The PDK used here is IHP SG13G2 with a modified .lib file: the timing, capacitance and power values were changed, while the .lef, .gds and wire RC files are unchanged. All results below are for the modified .lib, and differ from what the original PDK gives.

## src/rtl/jam_scheduler_pkg.sv

```systemverilog
// Shared traffic package: scheduler state encoding, default timing
// constants and a small lane-decode helper used by the jam scheduler
// and the control unit.
package jam_scheduler_pkg;

    typedef enum logic [1:0] {
        IDLE  = 2'd0,
        GRANT = 2'd1,
        CLEAR = 2'd2
    } jam_state_e;

    localparam int DEF_GREEN_MIN = 4;
    localparam int DEF_GREEN_MAX = 16;
    localparam int DEF_CLEAR_CYC = 2;

    // Width of the green and clearance counters; timing constants must fit.
    localparam int CNT_W = 5;

    // Converts a lane index into a single green bit.
    function automatic logic [3:0] lane_onehot(input logic [1:0] idx);
        return 4'b0001 << idx;
    endfunction

endpackage

```

## src/rtl/jam_scheduler_if.sv

```systemverilog
// Bundle between the control unit and the jam scheduler: jam-mode enable
// and lane jam flags in, registered green pattern and status out.
interface jam_scheduler_if;

    logic       en;
    logic [3:0] traffic_jam;
    logic [3:0] allow_jam;
    logic [1:0] grant_id;
    logic       busy;

    modport master (
        output en,
        output traffic_jam,
        input  allow_jam,
        input  grant_id,
        input  busy
    );

    modport slave (
        input  en,
        input  traffic_jam,
        output allow_jam,
        output grant_id,
        output busy
    );

endinterface

```

## src/rtl/rr_pick4.sv

```systemverilog
// Four-lane round-robin picker: returns the first requesting lane after
// ptr (wrapping), with ptr itself checked last so a lone requester can
// win again.
module rr_pick4 (
    input  logic [3:0] req,
    input  logic [1:0] ptr,
    output logic [1:0] sel,
    output logic       any
);

    // Scan from the farthest candidate back to the nearest so the nearest wins.
    always_comb begin
        sel = ptr;
        any = |req;
        for (int k = 3; k >= 1; k--) begin
            if (req[ptr + 2'(k)]) begin
                sel = ptr + 2'(k);
            end
        end
    end

endmodule

```

## src/rtl/jam_scheduler.sv

```systemverilog
// Jam-mode green scheduler: grants one jammed lane at a time in round-robin
// order, holds green between GREEN_MIN and GREEN_MAX cycles, and inserts
// CLEAR_CYC all-red cycles between grants. Every output is a flop.
module jam_scheduler
    import jam_scheduler_pkg::*;
#(
    parameter int GREEN_MIN = DEF_GREEN_MIN,
    parameter int GREEN_MAX = DEF_GREEN_MAX,
    parameter int CLEAR_CYC = DEF_CLEAR_CYC
) (
    input  logic            clk,
    input  logic            rst_n,
    jam_scheduler_if.slave  bus
);

    localparam logic [CNT_W-1:0] GMIN_C = CNT_W'(GREEN_MIN);
    localparam logic [CNT_W-1:0] GMAX_C = CNT_W'(GREEN_MAX);
    localparam logic [CNT_W-1:0] CLR_C  = CNT_W'(CLEAR_CYC);

    jam_state_e       state_q, state_d;
    logic [3:0]       allow_q, allow_d;
    logic [1:0]       grant_q, grant_d;
    logic [1:0]       rr_ptr_q, rr_ptr_d;
    logic [CNT_W-1:0] green_cnt_q, green_cnt_d;
    logic [CNT_W-1:0] clear_cnt_q, clear_cnt_d;
    logic             busy_q, busy_d;
    logic             grant_now;
    logic [1:0]       pick_sel;
    logic             pick_any;

    rr_pick4 u_pick (
        .req (bus.traffic_jam),
        .ptr (rr_ptr_q),
        .sel (pick_sel),
        .any (pick_any)
    );

    // Next-state logic: enable drop wins, then per-state sequencing, then a
    // common grant-issue path shared by IDLE and the end of CLEAR.
    always_comb begin
        state_d     = state_q;
        allow_d     = allow_q;
        grant_d     = grant_q;
        rr_ptr_d    = rr_ptr_q;
        green_cnt_d = green_cnt_q;
        clear_cnt_d = clear_cnt_q;
        grant_now   = 1'b0;

        if (!bus.en) begin
            state_d     = IDLE;
            allow_d     = 4'b0000;
            green_cnt_d = '0;
            clear_cnt_d = '0;
        end else begin
            case (state_q)
                IDLE: begin
                    if (pick_any) begin
                        grant_now = 1'b1;
                    end
                end
                GRANT: begin
                    if ((green_cnt_q >= GMIN_C && !bus.traffic_jam[grant_q]) ||
                        green_cnt_q == GMAX_C) begin
                        state_d     = CLEAR;
                        allow_d     = 4'b0000;
                        green_cnt_d = '0;
                        clear_cnt_d = CNT_W'(1);
                    end else if (green_cnt_q < GMAX_C) begin
                        green_cnt_d = green_cnt_q + CNT_W'(1);
                    end
                end
                CLEAR: begin
                    if (clear_cnt_q >= CLR_C) begin
                        clear_cnt_d = '0;
                        if (pick_any) begin
                            grant_now = 1'b1;
                        end else begin
                            state_d = IDLE;
                        end
                    end else begin
                        clear_cnt_d = clear_cnt_q + CNT_W'(1);
                    end
                end
                default: begin
                    state_d = IDLE;
                    allow_d = 4'b0000;
                end
            endcase
        end

        if (grant_now) begin
            state_d     = GRANT;
            allow_d     = lane_onehot(pick_sel);
            grant_d     = pick_sel;
            rr_ptr_d    = pick_sel;
            green_cnt_d = CNT_W'(1);
        end

        busy_d = (state_d != IDLE);
    end

    // State and output registers; reset points the pointer at lane 3 so lane 0 wins first.
    always_ff @(posedge clk or negedge rst_n) begin
        if (!rst_n) begin
            state_q     <= IDLE;
            allow_q     <= 4'b0000;
            grant_q     <= 2'd3;
            rr_ptr_q    <= 2'd3;
            green_cnt_q <= '0;
            clear_cnt_q <= '0;
            busy_q      <= 1'b0;
        end else begin
            state_q     <= state_d;
            allow_q     <= allow_d;
            grant_q     <= grant_d;
            rr_ptr_q    <= rr_ptr_d;
            green_cnt_q <= green_cnt_d;
            clear_cnt_q <= clear_cnt_d;
            busy_q      <= busy_d;
        end
    end

    assign bus.allow_jam = allow_q;
    assign bus.grant_id  = grant_q;
    assign bus.busy      = busy_q;

endmodule

```

## src/flat_wrapper.sv

```systemverilog
// flat-port wrapper written by rule: the top's interface ports become plain ports
module jam_scheduler_flat import jam_scheduler_pkg::*;
#(
    parameter int GREEN_MIN = DEF_GREEN_MIN,
    parameter int GREEN_MAX = DEF_GREEN_MAX,
    parameter int CLEAR_CYC = DEF_CLEAR_CYC
)
  (clk, rst_n, bus_en, bus_traffic_jam, bus_allow_jam, bus_grant_id, bus_busy);
  jam_scheduler_if bus_i ();
  input  logic clk;
  input  logic rst_n;
  input wire logic [$bits(bus_i.en)-1:0] bus_en;
  input wire logic [$bits(bus_i.traffic_jam)-1:0] bus_traffic_jam;
  output wire logic [$bits(bus_i.allow_jam)-1:0] bus_allow_jam;
  output wire logic [$bits(bus_i.grant_id)-1:0] bus_grant_id;
  output wire logic [$bits(bus_i.busy)-1:0] bus_busy;
  assign bus_i.en = bus_en;
  assign bus_i.traffic_jam = bus_traffic_jam;
  assign bus_allow_jam = bus_i.allow_jam;
  assign bus_grant_id = bus_i.grant_id;
  assign bus_busy = bus_i.busy;
  jam_scheduler #(.GREEN_MIN(GREEN_MIN), .GREEN_MAX(GREEN_MAX), .CLEAR_CYC(CLEAR_CYC)) u_core (.clk(clk), .rst_n(rst_n), .bus(bus_i));
endmodule
```

## config.mk

```make
export PLATFORM = ihp-sg13g2
export DESIGN_NAME = jam_scheduler_flat
export DESIGN_NICKNAME = d
export VERILOG_FILES = /design/src/rtl/jam_scheduler_pkg.sv /design/src/rtl/jam_scheduler_if.sv /design/src/rtl/rr_pick4.sv /design/src/rtl/jam_scheduler.sv /design/src/flat_wrapper.sv
export SDC_FILE = /design/constraint.sdc
export NUM_CORES = 1
export LEC_CHECK = 0
export ABC_AREA = 1
export BUFFER_PORTS_ARGS = -buffer_cell sg13g2_buf_2
export CAP_MARGIN = 20
export CORE_AREA = 20 20 83 86
export CTS_CLUSTER_SIZE = 8
export DETAILED_ROUTE_END_ITERATION = 8
export DIE_AREA = 0 0 103 106
export LIB_FILES = /design/modified/sg13g2_stdcell_typ_1p20V_25C.lib
export PLACE_DENSITY = 0.71
export REMOVE_ABC_BUFFERS = 1
export SLEW_MARGIN = 25
export SYNTH_ARGS = -nofsm -noshare
export SYNTH_HDL_FRONTEND = slang
export SYNTH_SLANG_ARGS = --single-unit
```

## constraint.sdc

```tcl
create_clock -name clk -period 1.5 [get_ports clk]
set_clock_uncertainty 0.1 [all_clocks]
set_input_delay 0.225 -clock clk [delete_from_list [all_inputs] [get_ports clk]]
set_output_delay 0.225 -clock clk [all_outputs]
set_load 0.01 [all_outputs]
```

## ihp-sg13g2_excerpts/config.mk

```make
# Some lines of ihp-sg13g2/config.mk
# A value set with ?= is a default, which the design's own settings replace.
export DONT_USE_CELLS += \
sg13g2_lgcp_1 \
sg13g2_sighold \
sg13g2_slgcp_1 \
sg13g2_dfrbp_2
export MIN_ROUTING_LAYER    ?= Metal2
export MAX_ROUTING_LAYER    ?= Metal5
```

## ihp-sg13g2_excerpts/tech.lef

```lef
# Some lines of ihp-sg13g2/lef/sg13g2_tech.lef
LAYER Metal2
  TYPE ROUTING ;
  DIRECTION VERTICAL ;
  PITCH 0.48 ;
  WIDTH 0.20 ;
END Metal2
LAYER Metal3
  TYPE ROUTING ;
  DIRECTION HORIZONTAL ;
  PITCH 0.42 ;
  WIDTH 0.20 ;
END Metal3
LAYER Metal4
  TYPE ROUTING ;
  DIRECTION VERTICAL ;
  PITCH 0.48 ;
  WIDTH 0.20 ;
END Metal4
LAYER Metal5
  TYPE ROUTING ;
  DIRECTION HORIZONTAL ;
  PITCH 0.42 ;
  WIDTH 0.20 ;
END Metal5
# Some lines of ihp-sg13g2/lef/sg13g2_stdcell.lef
SITE CoreSite
  CLASS CORE ;
  SIZE 0.48 BY 3.78 ;
END CoreSite
```

## ihp-sg13g2_excerpts/setRC.tcl

```tcl
# Some lines of ihp-sg13g2/setRC.tcl
# Resistance in kohm and capacitance in pF, per um of wire. Final timing uses extracted values instead.
set_layer_rc -layer Metal2 -resistance 2.53519E-03 -capacitance 1.69121E-04
set_layer_rc -layer Metal3 -resistance 1.54329E-03 -capacitance 1.82832E-04
set_layer_rc -layer Metal4 -resistance 6.31424E-04 -capacitance 1.66454E-04
set_layer_rc -layer Metal5 -resistance 6.84051E-04 -capacitance 8.57431E-05
set_wire_rc -signal -resistance 2.07259E-03 -capacitance 1.73072E-04
set_wire_rc -clock -resistance 2.48603E-03 -capacitance 1.44812E-04
```

## ihp-sg13g2_excerpts/modified/cells.lib

```liberty
/* modified .lib (not the original values) */
/* Excerpt of the modified library that the flow read. It holds, for a selection of cell families,
   the type with the most instances after synthesis (run 1). Some cells of the worst setup path
   after layout (run 1) are included. Some of that path's arcs have their delay table, with only the
   index points near the path's slews and loads. Further tables are examples, with their first few
   index points only. Other cells, attributes and tables are omitted. */
/* /design/modified/sg13g2_stdcell_typ_1p20V_25C.lib (modified) */
library (sg13g2_stdcell_typ_1p20V_25C) {
  delay_model : table_lookup;
  capacitive_load_unit (1,pf);
  leakage_power_unit : "1pW";
  time_unit : "1ns";
  voltage_unit : "1V";
  input_threshold_pct_fall : 50;
  input_threshold_pct_rise : 50;
  nom_voltage : 1.2;
  output_threshold_pct_fall : 50;
  output_threshold_pct_rise : 50;
  slew_lower_threshold_pct_fall : 20;
  slew_lower_threshold_pct_rise : 20;
  slew_upper_threshold_pct_fall : 80;
  slew_upper_threshold_pct_rise : 80;
  power_lut_template (POWER_7x7ds1) {
    variable_1 : input_transition_time;
    variable_2 : total_output_net_capacitance;
  }
  lu_table_template (TIMING_DELAY_7x7ds1) {
    variable_1 : input_net_transition;
    variable_2 : total_output_net_capacitance;
  }
  power_lut_template (passive_POWER_7x1ds1) {
    variable_1 : input_transition_time;
  }
  cell (sg13g2_a21oi_1) {
    area : 9.072;
    cell_leakage_power : 122.49;
    pin (Y) {
      direction : "output";
      function : "!((A1*A2)+B1)";
      timing () {
        related_pin : "A1";
        timing_sense : negative_unate;
        timing_type : combinational;
        cell_rise (TIMING_DELAY_7x7ds1) {
          index_1 ("0.0186, 0.0966");
          index_2 ("0.001, 0.0234");
          values ( \
            "0.0436265, 0.166194", \
            "0.0675625, 0.196381" \
          );
        }
      }
    }
    pin (A1) {
      direction : "input";
      capacitance : 0.00286322;
    }
    pin (A2) {
      direction : "input";
      capacitance : 0.00289702;
    }
    pin (B1) {
      direction : "input";
      capacitance : 0.00273438;
    }
  }
  cell (sg13g2_buf_8) {
    area : 23.5872;
    cell_leakage_power : 831.228;
    pin (X) {
      direction : "output";
      function : "A";
      timing () {
        related_pin : "A";
        timing_sense : positive_unate;
        timing_type : combinational;
        cell_rise (TIMING_DELAY_7x7ds1) {
          index_1 ("0.0186, 0.0966, 0.174");
          index_2 ("0.001, 0.1872, 0.312");
          values ( \
            "0.0530769, 0.122275, 0.163949", \
            "0.0889946, 0.15931, 0.200842", \
            "0.112362, 0.184543, 0.225986" \
          );
        }
      }
    }
    pin (A) {
      direction : "input";
      capacitance : 0.0119064;
    }
  }
  cell (sg13g2_dfrbpq_1) {
    area : 48.9888;
    cell_leakage_power : 908.718;
    pin (Q) {
      direction : "output";
      function : "IQ";
      timing () {
        related_pin : "CLK";
        timing_sense : non_unate;
        timing_type : rising_edge;
        cell_rise (TIMING_DELAY_7x7ds1) {
          index_1 ("0.0186, 0.0966");
          index_2 ("0.039, 0.0648");
          values ( \
            "0.211898, 0.269394", \
            "0.242507, 0.299717" \
          );
        }
      }
    }
    pin (CLK) {
      direction : "input";
      capacitance : 0.00368367;
      internal_power () {
        rise_power (passive_POWER_7x1ds1) {
          index_1 ("0.0186, 0.0966");
          values ( \
            "0.00938978, 0.00906142" \
          );
        }
      }
    }
    pin (D) {
      direction : "input";
      capacitance : 0.00188809;
    }
    pin (RESET_B) {
      direction : "input";
      capacitance : 0.00676526;
    }
    ff (IQ,IQN) {
      clear : "RESET_B'";
      clocked_on : "CLK";
      next_state : "D";
    }
  }
  cell (sg13g2_inv_1) {
    area : 5.4432;
    cell_leakage_power : 64.2633;
    pin (Y) {
      direction : "output";
      function : "!(A)";
      timing () {
        related_pin : "A";
        timing_sense : negative_unate;
        timing_type : combinational;
        cell_rise (TIMING_DELAY_7x7ds1) {
          index_1 ("0.0186, 0.0966");
          index_2 ("0.001, 0.0234, 0.039");
          values ( \
            "0.0224155, 0.0925376, 0.139669", \
            "0.0434184, 0.138843, 0.187853" \
          );
        }
      }
    }
    pin (A) {
      direction : "input";
      capacitance : 0.00329757;
    }
  }
  cell (sg13g2_nand2_1) {
    area : 7.2576;
    cell_leakage_power : 111.306;
    pin (Y) {
      direction : "output";
      function : "!(A*B)";
      internal_power () {
        related_pin : "B";
        rise_power (POWER_7x7ds1) {
          index_1 ("0.0186, 0.0966");
          index_2 ("0.001, 0.0234");
          values ( \
            "0.00197569, 0.00212513", \
            "0.00182118, 0.00198725" \
          );
        }
      }
    }
    pin (A) {
      direction : "input";
      capacitance : 0.00297251;
    }
    pin (B) {
      direction : "input";
      capacitance : 0.00306746;
    }
  }
  cell (sg13g2_nand2_2) {
    area : 10.8864;
    pin (Y) {
      direction : "output";
      function : "!(A*B)";
      timing () {
        related_pin : "B";
        timing_sense : negative_unate;
        timing_type : combinational;
        cell_rise (TIMING_DELAY_7x7ds1) {
          index_1 ("0.0186, 0.0966");
          index_2 ("0.001, 0.0468");
          values ( \
            "0.0196902, 0.0722598", \
            "0.0390182, 0.106803" \
          );
        }
      }
    }
    pin (A) {
      direction : "input";
      capacitance : 0.00575937;
    }
    pin (B) {
      direction : "input";
      capacitance : 0.00588452;
    }
  }
  cell (sg13g2_nor2_1) {
    area : 7.2576;
    cell_leakage_power : 140.141;
    pin (Y) {
      direction : "output";
      function : "!(A+B)";
      internal_power () {
        related_pin : "B";
        rise_power (POWER_7x7ds1) {
          index_1 ("0.0186, 0.0966");
          index_2 ("0.001, 0.0234");
          values ( \
            "0.00191086, 0.00226826", \
            "0.0018395, 0.00205158" \
          );
        }
      }
    }
    pin (A) {
      direction : "input";
      capacitance : 0.00377044;
    }
    pin (B) {
      direction : "input";
      capacitance : 0.00361963;
    }
  }
  cell (sg13g2_nor2_2) {
    area : 10.8864;
    pin (Y) {
      direction : "output";
      function : "!(A+B)";
      timing () {
        related_pin : "B";
        timing_sense : negative_unate;
        timing_type : combinational;
        cell_rise (TIMING_DELAY_7x7ds1) {
          index_1 ("0.0186, 0.0966");
          index_2 ("0.001, 0.0234");
          values ( \
            "0.0223638, 0.0715084", \
            "0.0371411, 0.0959342" \
          );
        }
      }
    }
    pin (A) {
      direction : "input";
      capacitance : 0.00719612;
    }
    pin (B) {
      direction : "input";
      capacitance : 0.00694936;
    }
  }
  cell (sg13g2_o21ai_1) {
    area : 9.072;
    cell_leakage_power : 138.038;
    pin (Y) {
      direction : "output";
      function : "!((A1+A2)*B1)";
      timing () {
        related_pin : "A2";
        timing_sense : negative_unate;
        timing_type : combinational;
        cell_rise (TIMING_DELAY_7x7ds1) {
          index_1 ("0.0186, 0.0966, 0.174");
          index_2 ("0.0234, 0.039");
          values ( \
            "0.188237, 0.28165", \
            "0.219233, 0.312953", \
            "0.249512, 0.343613" \
          );
        }
      }
    }
    pin (A1) {
      direction : "input";
      capacitance : 0.00458531;
    }
    pin (A2) {
      direction : "input";
      capacitance : 0.00454322;
    }
    pin (B1) {
      direction : "input";
      capacitance : 0.0043651;
    }
  }
  cell (sg13g2_xnor2_1) {
    area : 14.5152;
    cell_leakage_power : 327.209;
    pin (Y) {
      direction : "output";
      function : "!(A^B)";
      timing () {
        related_pin : "A";
        timing_sense : non_unate;
        timing_type : combinational;
        cell_rise (TIMING_DELAY_7x7ds1) {
          index_1 ("0.0186, 0.0966, 0.174");
          index_2 ("0.001, 0.0234");
          values ( \
            "0.0543961, 0.186415", \
            "0.0819378, 0.218583", \
            "0.0990472, 0.246367" \
          );
        }
      }
    }
    pin (A) {
      direction : "input";
      capacitance : 0.00539692;
    }
    pin (B) {
      direction : "input";
      capacitance : 0.00488478;
    }
  }
}
```

(results with the modified .lib)
* Cells and area after synthesis (run 1), for the excerpt's cell types
** Cells by type
- nand2_1 :: count 51, area of all instances 370.1 µm²
- nor2_1 :: count 19, area of all instances 137.9 µm²
- dfrbpq_1 :: count 16, area of all instances 783.8 µm²
- inv_1 :: count 13, area of all instances 70.8 µm²
- nand2_2 :: count 5, area of all instances 54.4 µm²
- nor2_2 :: count 4, area of all instances 43.5 µm²
- a21oi_1 :: count 4, area of all instances 36.3 µm²
- o21ai_1 :: count 3, area of all instances 27.2 µm²
- xnor2_1 :: count 2, area of all instances 29.0 µm²
- buf_8 :: count 1, area of all instances 23.6 µm²
- types not in the excerpt (7) :: count 37, area of all instances 339.3 µm²
- total :: count 155, area of all instances 1916.0 µm²

* Slew, load and delay along the final worst setup path (run 1)
With extracted wires. A load is pins plus wire; the timer also models wire resistance, so a delay can differ from the table's value at that load.
** Launch
- Kind :: reg-to-reg
- Clock arrival at the launching flip-flop :: 0.1853 ns
** Arcs
- dfrbpq_1 :: timing arc CLK->Q, edges rise->rise, input wire delay 0.0000 ns, slew at the input 0.0541 ns, fanout 8, output load 0.0489 pF, cell delay 0.2475 ns
- nand2_1 :: timing arc A->Y, edges rise->fall, input wire delay 0.0005 ns, slew at the input 0.1621 ns, fanout 2, output load 0.0107 pF, cell delay 0.0966 ns
- nand2_2 :: timing arc B->Y, edges fall->rise, input wire delay 0.0001 ns, slew at the input 0.0750 ns, fanout 2, output load 0.0151 pF, cell delay 0.0532 ns
- nor2_2 :: timing arc B->Y, edges rise->fall, input wire delay 0.0001 ns, slew at the input 0.0414 ns, fanout 1, output load 0.0079 pF, cell delay 0.0257 ns
- nor2_2 :: timing arc B->Y, edges fall->rise, input wire delay 0.0001 ns, slew at the input 0.0223 ns, fanout 2, output load 0.0126 pF, cell delay 0.0486 ns
- nand2_2 :: timing arc A->Y, edges rise->fall, input wire delay 0.0001 ns, slew at the input 0.0486 ns, fanout 2, output load 0.0087 pF, cell delay 0.0431 ns
- o21ai_1 :: timing arc A2->Y, edges fall->rise, input wire delay 0.0001 ns, slew at the input 0.0334 ns, fanout 7, output load 0.0317 pF, cell delay 0.2433 ns
- nand2_2 :: timing arc A->Y, edges rise->fall, input wire delay 0.0005 ns, slew at the input 0.2908 ns, fanout 4, output load 0.0178 pF, cell delay 0.1094 ns
- nand2_1 :: timing arc A->Y, edges fall->rise, input wire delay 0.0002 ns, slew at the input 0.0839 ns, fanout 1, output load 0.0042 pF, cell delay 0.0417 ns
- nand2_1 :: timing arc A->Y, edges rise->fall, input wire delay 0.0000 ns, slew at the input 0.0317 ns, fanout 1, output load 0.0022 pF, cell delay 0.0315 ns
** End of the path
- Arrival time :: 1.1276 ns
- Required time :: 1.4952 ns
- Setup slack :: 0.3676 ns

(results with the modified .lib)
==> results.cfg, run 1 <==
[placed_design]
placed_cell_area_mm2 = 0.002039
dpl.hpwl_um = 2680
gp_congestion = 0.4927
io_buffers = 13

[critical_path]
startpoint_type = flop
critPathKind = reg -> reg
cp_slowest_stage_delay_ns = 0.25
rr_endpoint = u_core.green_cnt_q[0]
cp.required_ns = 1.50
reg2reg_depth = 9
arrival_ns = 1.13
crit_path_end_kind = flop
cp_max_fo = 8
crit_path_top_delay_cell = dfrbpq_1
reg2reg_slack_ns = 0.37
path_cells = nand2_1 > nand2_2 > nor2_2 > nor2_2 > nand2_2 > o21ai_1 > nand2_2 > nand2_1 > nand2_1
crit_path_start = u_core.rr_ptr_q[0]
endpoint = u_core.green_cnt_q[0]
r2r-start = u_core.rr_ptr_q[0]

[detailed_routing]
metal4_length_um = 207
wl_metal3_um = 1349
ant_nets = 0
drc = 0
drtIter0Drc = 78
routed_wl_um = 3343
drt-pass1-iter-count = 4
drt-metal2-wl_um = 1786
routed-via-count = 984
avgRoutedWirePerCell_um = 18.99
via_per_inst = 5.591

[power_and_ir_drop]
max-vdd-ir-drop_v = 0.005418
p_per_area_mw_per_mm2 = 721.9
leakage_uw = 0.1770
p_total_uw = 1505

[hold_path]
hp-class = in -> async

[die]
die_w_um = 103
start_util_pct = 50.77
well_tap_count = 0
io_pins = 14
dieArea_mm2 = 0.01092
num_rows = 16
chipHeight_um = 106
design.core.area_mm2 = 0.003774

[clock_tree]
cts_inserted_buffers = 5
cts.repair.resized = 0
h-tree-depth = 2
root_buffer = buf_2
cts_tree = done
cts.path.max_buffers = 2
insertion_delay_ns = 0.19
postCtsSetupRepairBufs = 0
path_clk_slew_ns = 0.05
cts_sinks = 16
cts_hold_buffers = 0

[sta]
fin_crit_ns = 1.132
fin_crit_sh_pct = 75.49
final_hold_viol_count = 0
tightest_slew_ns = 0.2908
setup_violations = 0
max_freq_ghz = 0.8831
rsz0062_at_grt = false
drv_fanout = 0
setup_tns_ns = 0
slew_violations = 0
maxSlewHeadroom_pct = 88.40

[run_status]
status = complete, no violations

[synth]
synthTopCellsByCount = nand2_1 (51), nor2_1 (19), nand3_1 (18)
synth_ff_type = dfrbpq_1
syn_avg_cell_area_um2 = 12.36
yosys_warnings = 1
synthCells = 155
yosysUniqueCellTypes = 17
synth-seq-cells = 16
synth_top_area_share_pct = 40.91
syn_area_mm2 = 0.001916
yosysMostFrequentCell = nand2_1
synth.yosys.seq_area_share_pct = 40.91
synth_area_leaders = dfrbpq_1 (41%), nand2_1 (19%), nand3_1 (8.5%), nor2_1 (7.2%), inv_1 (3.7%)
yosysTopAreaCell = dfrbpq_1

[finish]
finalInstanceArea_mm2 = 0.002085
nets = 185
drive_above_1_share_pct = 18.75
syn2layout_area_growth_pct = 8.807
antenna_cells = 0

[global_routing]
grt_pass1_wl_um = 5990
grt-ovfl-total = 0
antenna_found_initial = 0
first_global_vias = 1027
grtUsageTotal_pct = 5.009
grt_max_degree = 9

[job]
cap_violations = 0
## how the worst min path moves through the flow
stage | from | end | slack (ns) | cells past startpoint
3_3_place_gp | u_core.bus.allow_jam[2] | u_core.bus.allow_jam[2] | 0.13 | 2
3_5_place_dp | u_core.bus.allow_jam[3] | u_core.bus.allow_jam[3] | 0.13 | 2
2_1_floorplan | u_core.green_cnt_q[1] | u_core.green_cnt_q[1] | 0.12 | 2
6_report | rst_n | u_core.clear_cnt_q[0] | 0.09 | 1
4_1_cts | rst_n | u_core.clear_cnt_q[0] | 0.08 | 1
5_1_grt | rst_n | u_core.clear_cnt_q[0] | 0.07 | 1
## cells in the final DEF (no fill, tap or decap), types with 2 or more instances in the layout
cell	Yosys	layout
nand2_2	5	5
a21oi_1	4	4
buf_2	0	18
nor2_2	4	4
inv_2	3	3
dfrbpq_1	16	16
xnor2_1	2	2
inv_1	13	13
nand2b_1	2	2
inv_4	2	2
nor3_1	5	5
nand2_1	51	51
nor2b_1	6	6
nand3_1	18	18
o21ai_1	3	3
buf_1	0	4
nor2_1	19	19
## worst max-delay path: cells and delay by family (launching register included)
family / cells / cell delay [ns]
AOI/OAI and AO/OA: 1 / 0.24
and+or+nand+nor: 8 / 0.45
DFF: 1 / 0.25
## report_power, final
part           switching, uW  internal [uW]
sequential              72.4            619
clock                    110           94.2
combinational            381            229
## flip-flops by register name, summed over array words and instances (netlist names)
signal                cells
u_core.bus.allow_jam      4
u_core.bus.busy           1
u_core.clear_cnt_q        2
u_core.green_cnt_q        5
u_core.rr_ptr_q           2
u_core.state_q            2
## per-layer routing
| metal | part of all wire (%) | GRT usage [%] | up-vias |
|---|---|---|---|
| Metal1 | - | - | 536 |
| Metal2 | 53 | 13.89 | 414 |
| Metal3 | 40 | 6.748 | 34 |
| Metal4 | 6.2 | 0.5977 | 0 |
| Metal5 | 0 | 0 | - |
## logic make-up (layout without fill, tap and decap cells)
logic type             after synthesis  count (layout)  synth area share, %
AND/OR/NAND/NOR                    110             110                46.31
buffers and inverters               19              40                7.197
XOR/XNOR                             2               2                1.515
AO/OA/AOI/OAI                        8               8                4.072
flip-flops                          16              16                40.91
## stage by stage
step	cells	setup WS [ns]	hold slack [ns]	util [%]
6_report	176	0.3676	0.08732	55.24
5_1_grt	176	0.2430	0.07089	55.24
4_1_cts	176	0.3797	0.08260	55.24
3_5_place_dp	171	0.3710	0.1267	54.04
3_3_place_gp	171	0.3968	0.1277	54.04
2_1_floorplan	154	0.4841	0.1198	-
## cell type report
class / count / area, um2
timing repair buffer: 17 / 147.0
fill: 218 / 1689
inverter: 18 / 114.3
clock buffer: 5 / 45.36
sequential: 16 / 783.8
multi-input combinational: 120 / 994.3
Power figures use the tool's default switching activity.
==> inputs of run 2 (changes only) <==
Settings changed: PLACE_DENSITY 0.71 to 0.73.
Clock period 1.5 ns to 1.04 ns, I/O delays scaled along.
(results with the modified .lib)
==> results.cfg, run 2 (same netlist as run 1, synthesis figures left out) <==
[clock_tree]
insertion_delay_ns = 0.19
cts.path.max_buffers = 2
cts_hold_buffers = 0
cts_tree = done
path_clk_slew_ns = 0.05
cts_sinks = 16
h-tree-depth = 2
cts_inserted_buffers = 5
root_buffer = buf_2

[critical_path]
r2r-start = u_core.rr_ptr_q[0]
path_cells = buf_2 > nand2_2 > nand3_1 > nand2_2 > o21ai_1 > buf_2 > nand2_2 > nand2_1 > nand2_1
rr_endpoint = u_core.green_cnt_q[0]
cp_slowest_stage_delay_ns = 0.20
crit_path_end_kind = flop
critPathBufInv = 2
crit_path_top_delay_cell = dfrbpq_2
cp_num_cells = 9
cp_common_cell = nand2_2
critPathKind = reg -> reg
cp.required_ns = 1.04
reg2reg_depth = 9
startpoint_type = flop
critical_path.top_delay_family = simple AND/OR/NAND/NOR gates
reg2reg_slack_ns = 0.06
cp_max_fo = 7
arrival_ns = 0.97

[placed_design]
place_ws_ns = -0.02378
dpl.hpwl_um = 2706
dp.cells = 176
placed_cell_area_mm2 = 0.002081
io_buffers = 13
gp_congestion = 0.4947

[finish]
mostFrequentLayoutCells = nand2_1 (47), buf_2 (21), nand3_1 (18)
layout_commonest_cell = nand2_1
largest_reg_flops = 5
fin_cells = 185
nets = 194
antenna_cells = 0
largest_register = u_core.green_cnt_q
drive_above_1_share_pct = 25.95
syn2layout_area_growth_pct = 15.34
finalInstanceArea_mm2 = 0.002210

[sta]
max_freq_ghz = 1.024
fin_crit_ns = 0.9764
final_hold_viol_count = 0
slew_violations = 0
rsz0062_at_grt = true
fin_crit_sh_pct = 93.88
finalWorstSetupSlack_ns = 0.06362
drv_fanout = 0
setup_violations = 0
maxSlewHeadroom_pct = 89.78
tightest_slew_ns = 0.2563

[job]
cap_violations = 0

[die]
io_pins = 14
chipHeight_um = 106
well_tap_count = 0
die_w_um = 103
design.core.area_mm2 = 0.003774
dieArea_mm2 = 0.01092
num_rows = 16
start_util_pct = 50.77

[detailed_routing]
drtIter0Drc = 104
drt-metal2-wl_um = 1927
via_per_inst = 5.584
metal4_length_um = 68
routed_wl_um = 3403
routed-via-count = 1033
top_layer = Metal4
drt-pass1-iter-count = 4
wl_metal3_um = 1406
ant_nets = 0
avgRoutedWirePerCell_um = 18.39
drc = 0

[hold_path]
hold_start = bus_en
whs_endpoint = u_core.state_q[0]
hold_path_depth = 3
hp-class = in -> reg

[power_and_ir_drop]
p_per_area_mw_per_mm2 = 1067
switching_share_pct = 37.60
switchingPower_uw = 886.3
p_comb_share_pct = 45.1
leakage_uw = 0.1619
p_seq_share_pct = 42.4
max-vdd-ir-drop_v = 0.01722
pwr-share-clk_pct = 12.5
p_int_uw = 1471

[run_status]
status = complete, no violations

[global_routing]
first_global_vias = 979
grtUsageTotal_pct = 4.701
grt-ovfl-total = 0
grt_pass1_wl_um = 5572
grt_max_degree = 9
antenna_found_initial = 0
run 2: timing repair:
item                                    in CTS  in global routing
gates cloned                                 0                  0
setup buffers                                0                  4
pin swaps                                    0                  2
gates resized for setup                      1                 13
endpoints found under the setup margin       5                 10
run 2: cell type report:
type                            count  area, um2
Clock buffer                        5      45.36
Fill cell                         231       1564
Inverter                           18      114.3
Multi-Input combinational cell    120       1031
Sequential cell                    16      785.6
Timing Repair Buffer               26      234.1
run 2: worst max-delay path by stage:
stage / startpoint / end
finish: u_core.rr_ptr_q[0] / u_core.green_cnt_q[0]
global route: u_core.rr_ptr_q[0] / u_core.bus.allow_jam[0]
CTS: u_core.rr_ptr_q[0] / u_core.bus.allow_jam[0]
detailed placement: u_core.rr_ptr_q[0] / u_core.bus.allow_jam[0]
global placement: u_core.rr_ptr_q[0] / u_core.bus.allow_jam[0]
floorplan: u_core.rr_ptr_q[0] / u_core.green_cnt_q[0]
run 2: layer usage:
metal | vias to the layer above | track usage [%]
Metal5 | - | 0
Metal4 | 0 | 0
Metal3 | 20 | 6.550
Metal2 | 457 | 13.29
Metal1 | 556 | -
run 2: worst register-to-register path, stage delays in order, from the launching register on:
cell	delay [ns]
dfrbpq_2	0.20
buf_2	0.10
nand2_2	0.04
nand3_1	0.06
nand2_2	0.05
o21ai_1	0.08
buf_2	0.12
nand2_2	0.08
nand2_1	0.04
nand2_1	0.03
run 2: power groups by stage:
stage               clock [uW]  combinational, uW  sequential [uW]
global route               319               1190             1010
CTS                        297                924              994
floorplan                    0                581             1010
detailed placement           0                922             1000
finish                     294               1060              999
global placement             0                885              995
run 2: stage by stage:
step                power [uW]  utilization (%)  hold slack (ns)  TNS (ns)
global placement          1880            55.14           0.1284         0
CTS                       2215            56.39          0.07049         0
finish                    2357            58.56          0.07804         0
global route              2526            58.56          0.07873  -0.04290
floorplan                 1588                -           0.1198         0
detailed placement        1922            55.14           0.1295  -0.03211
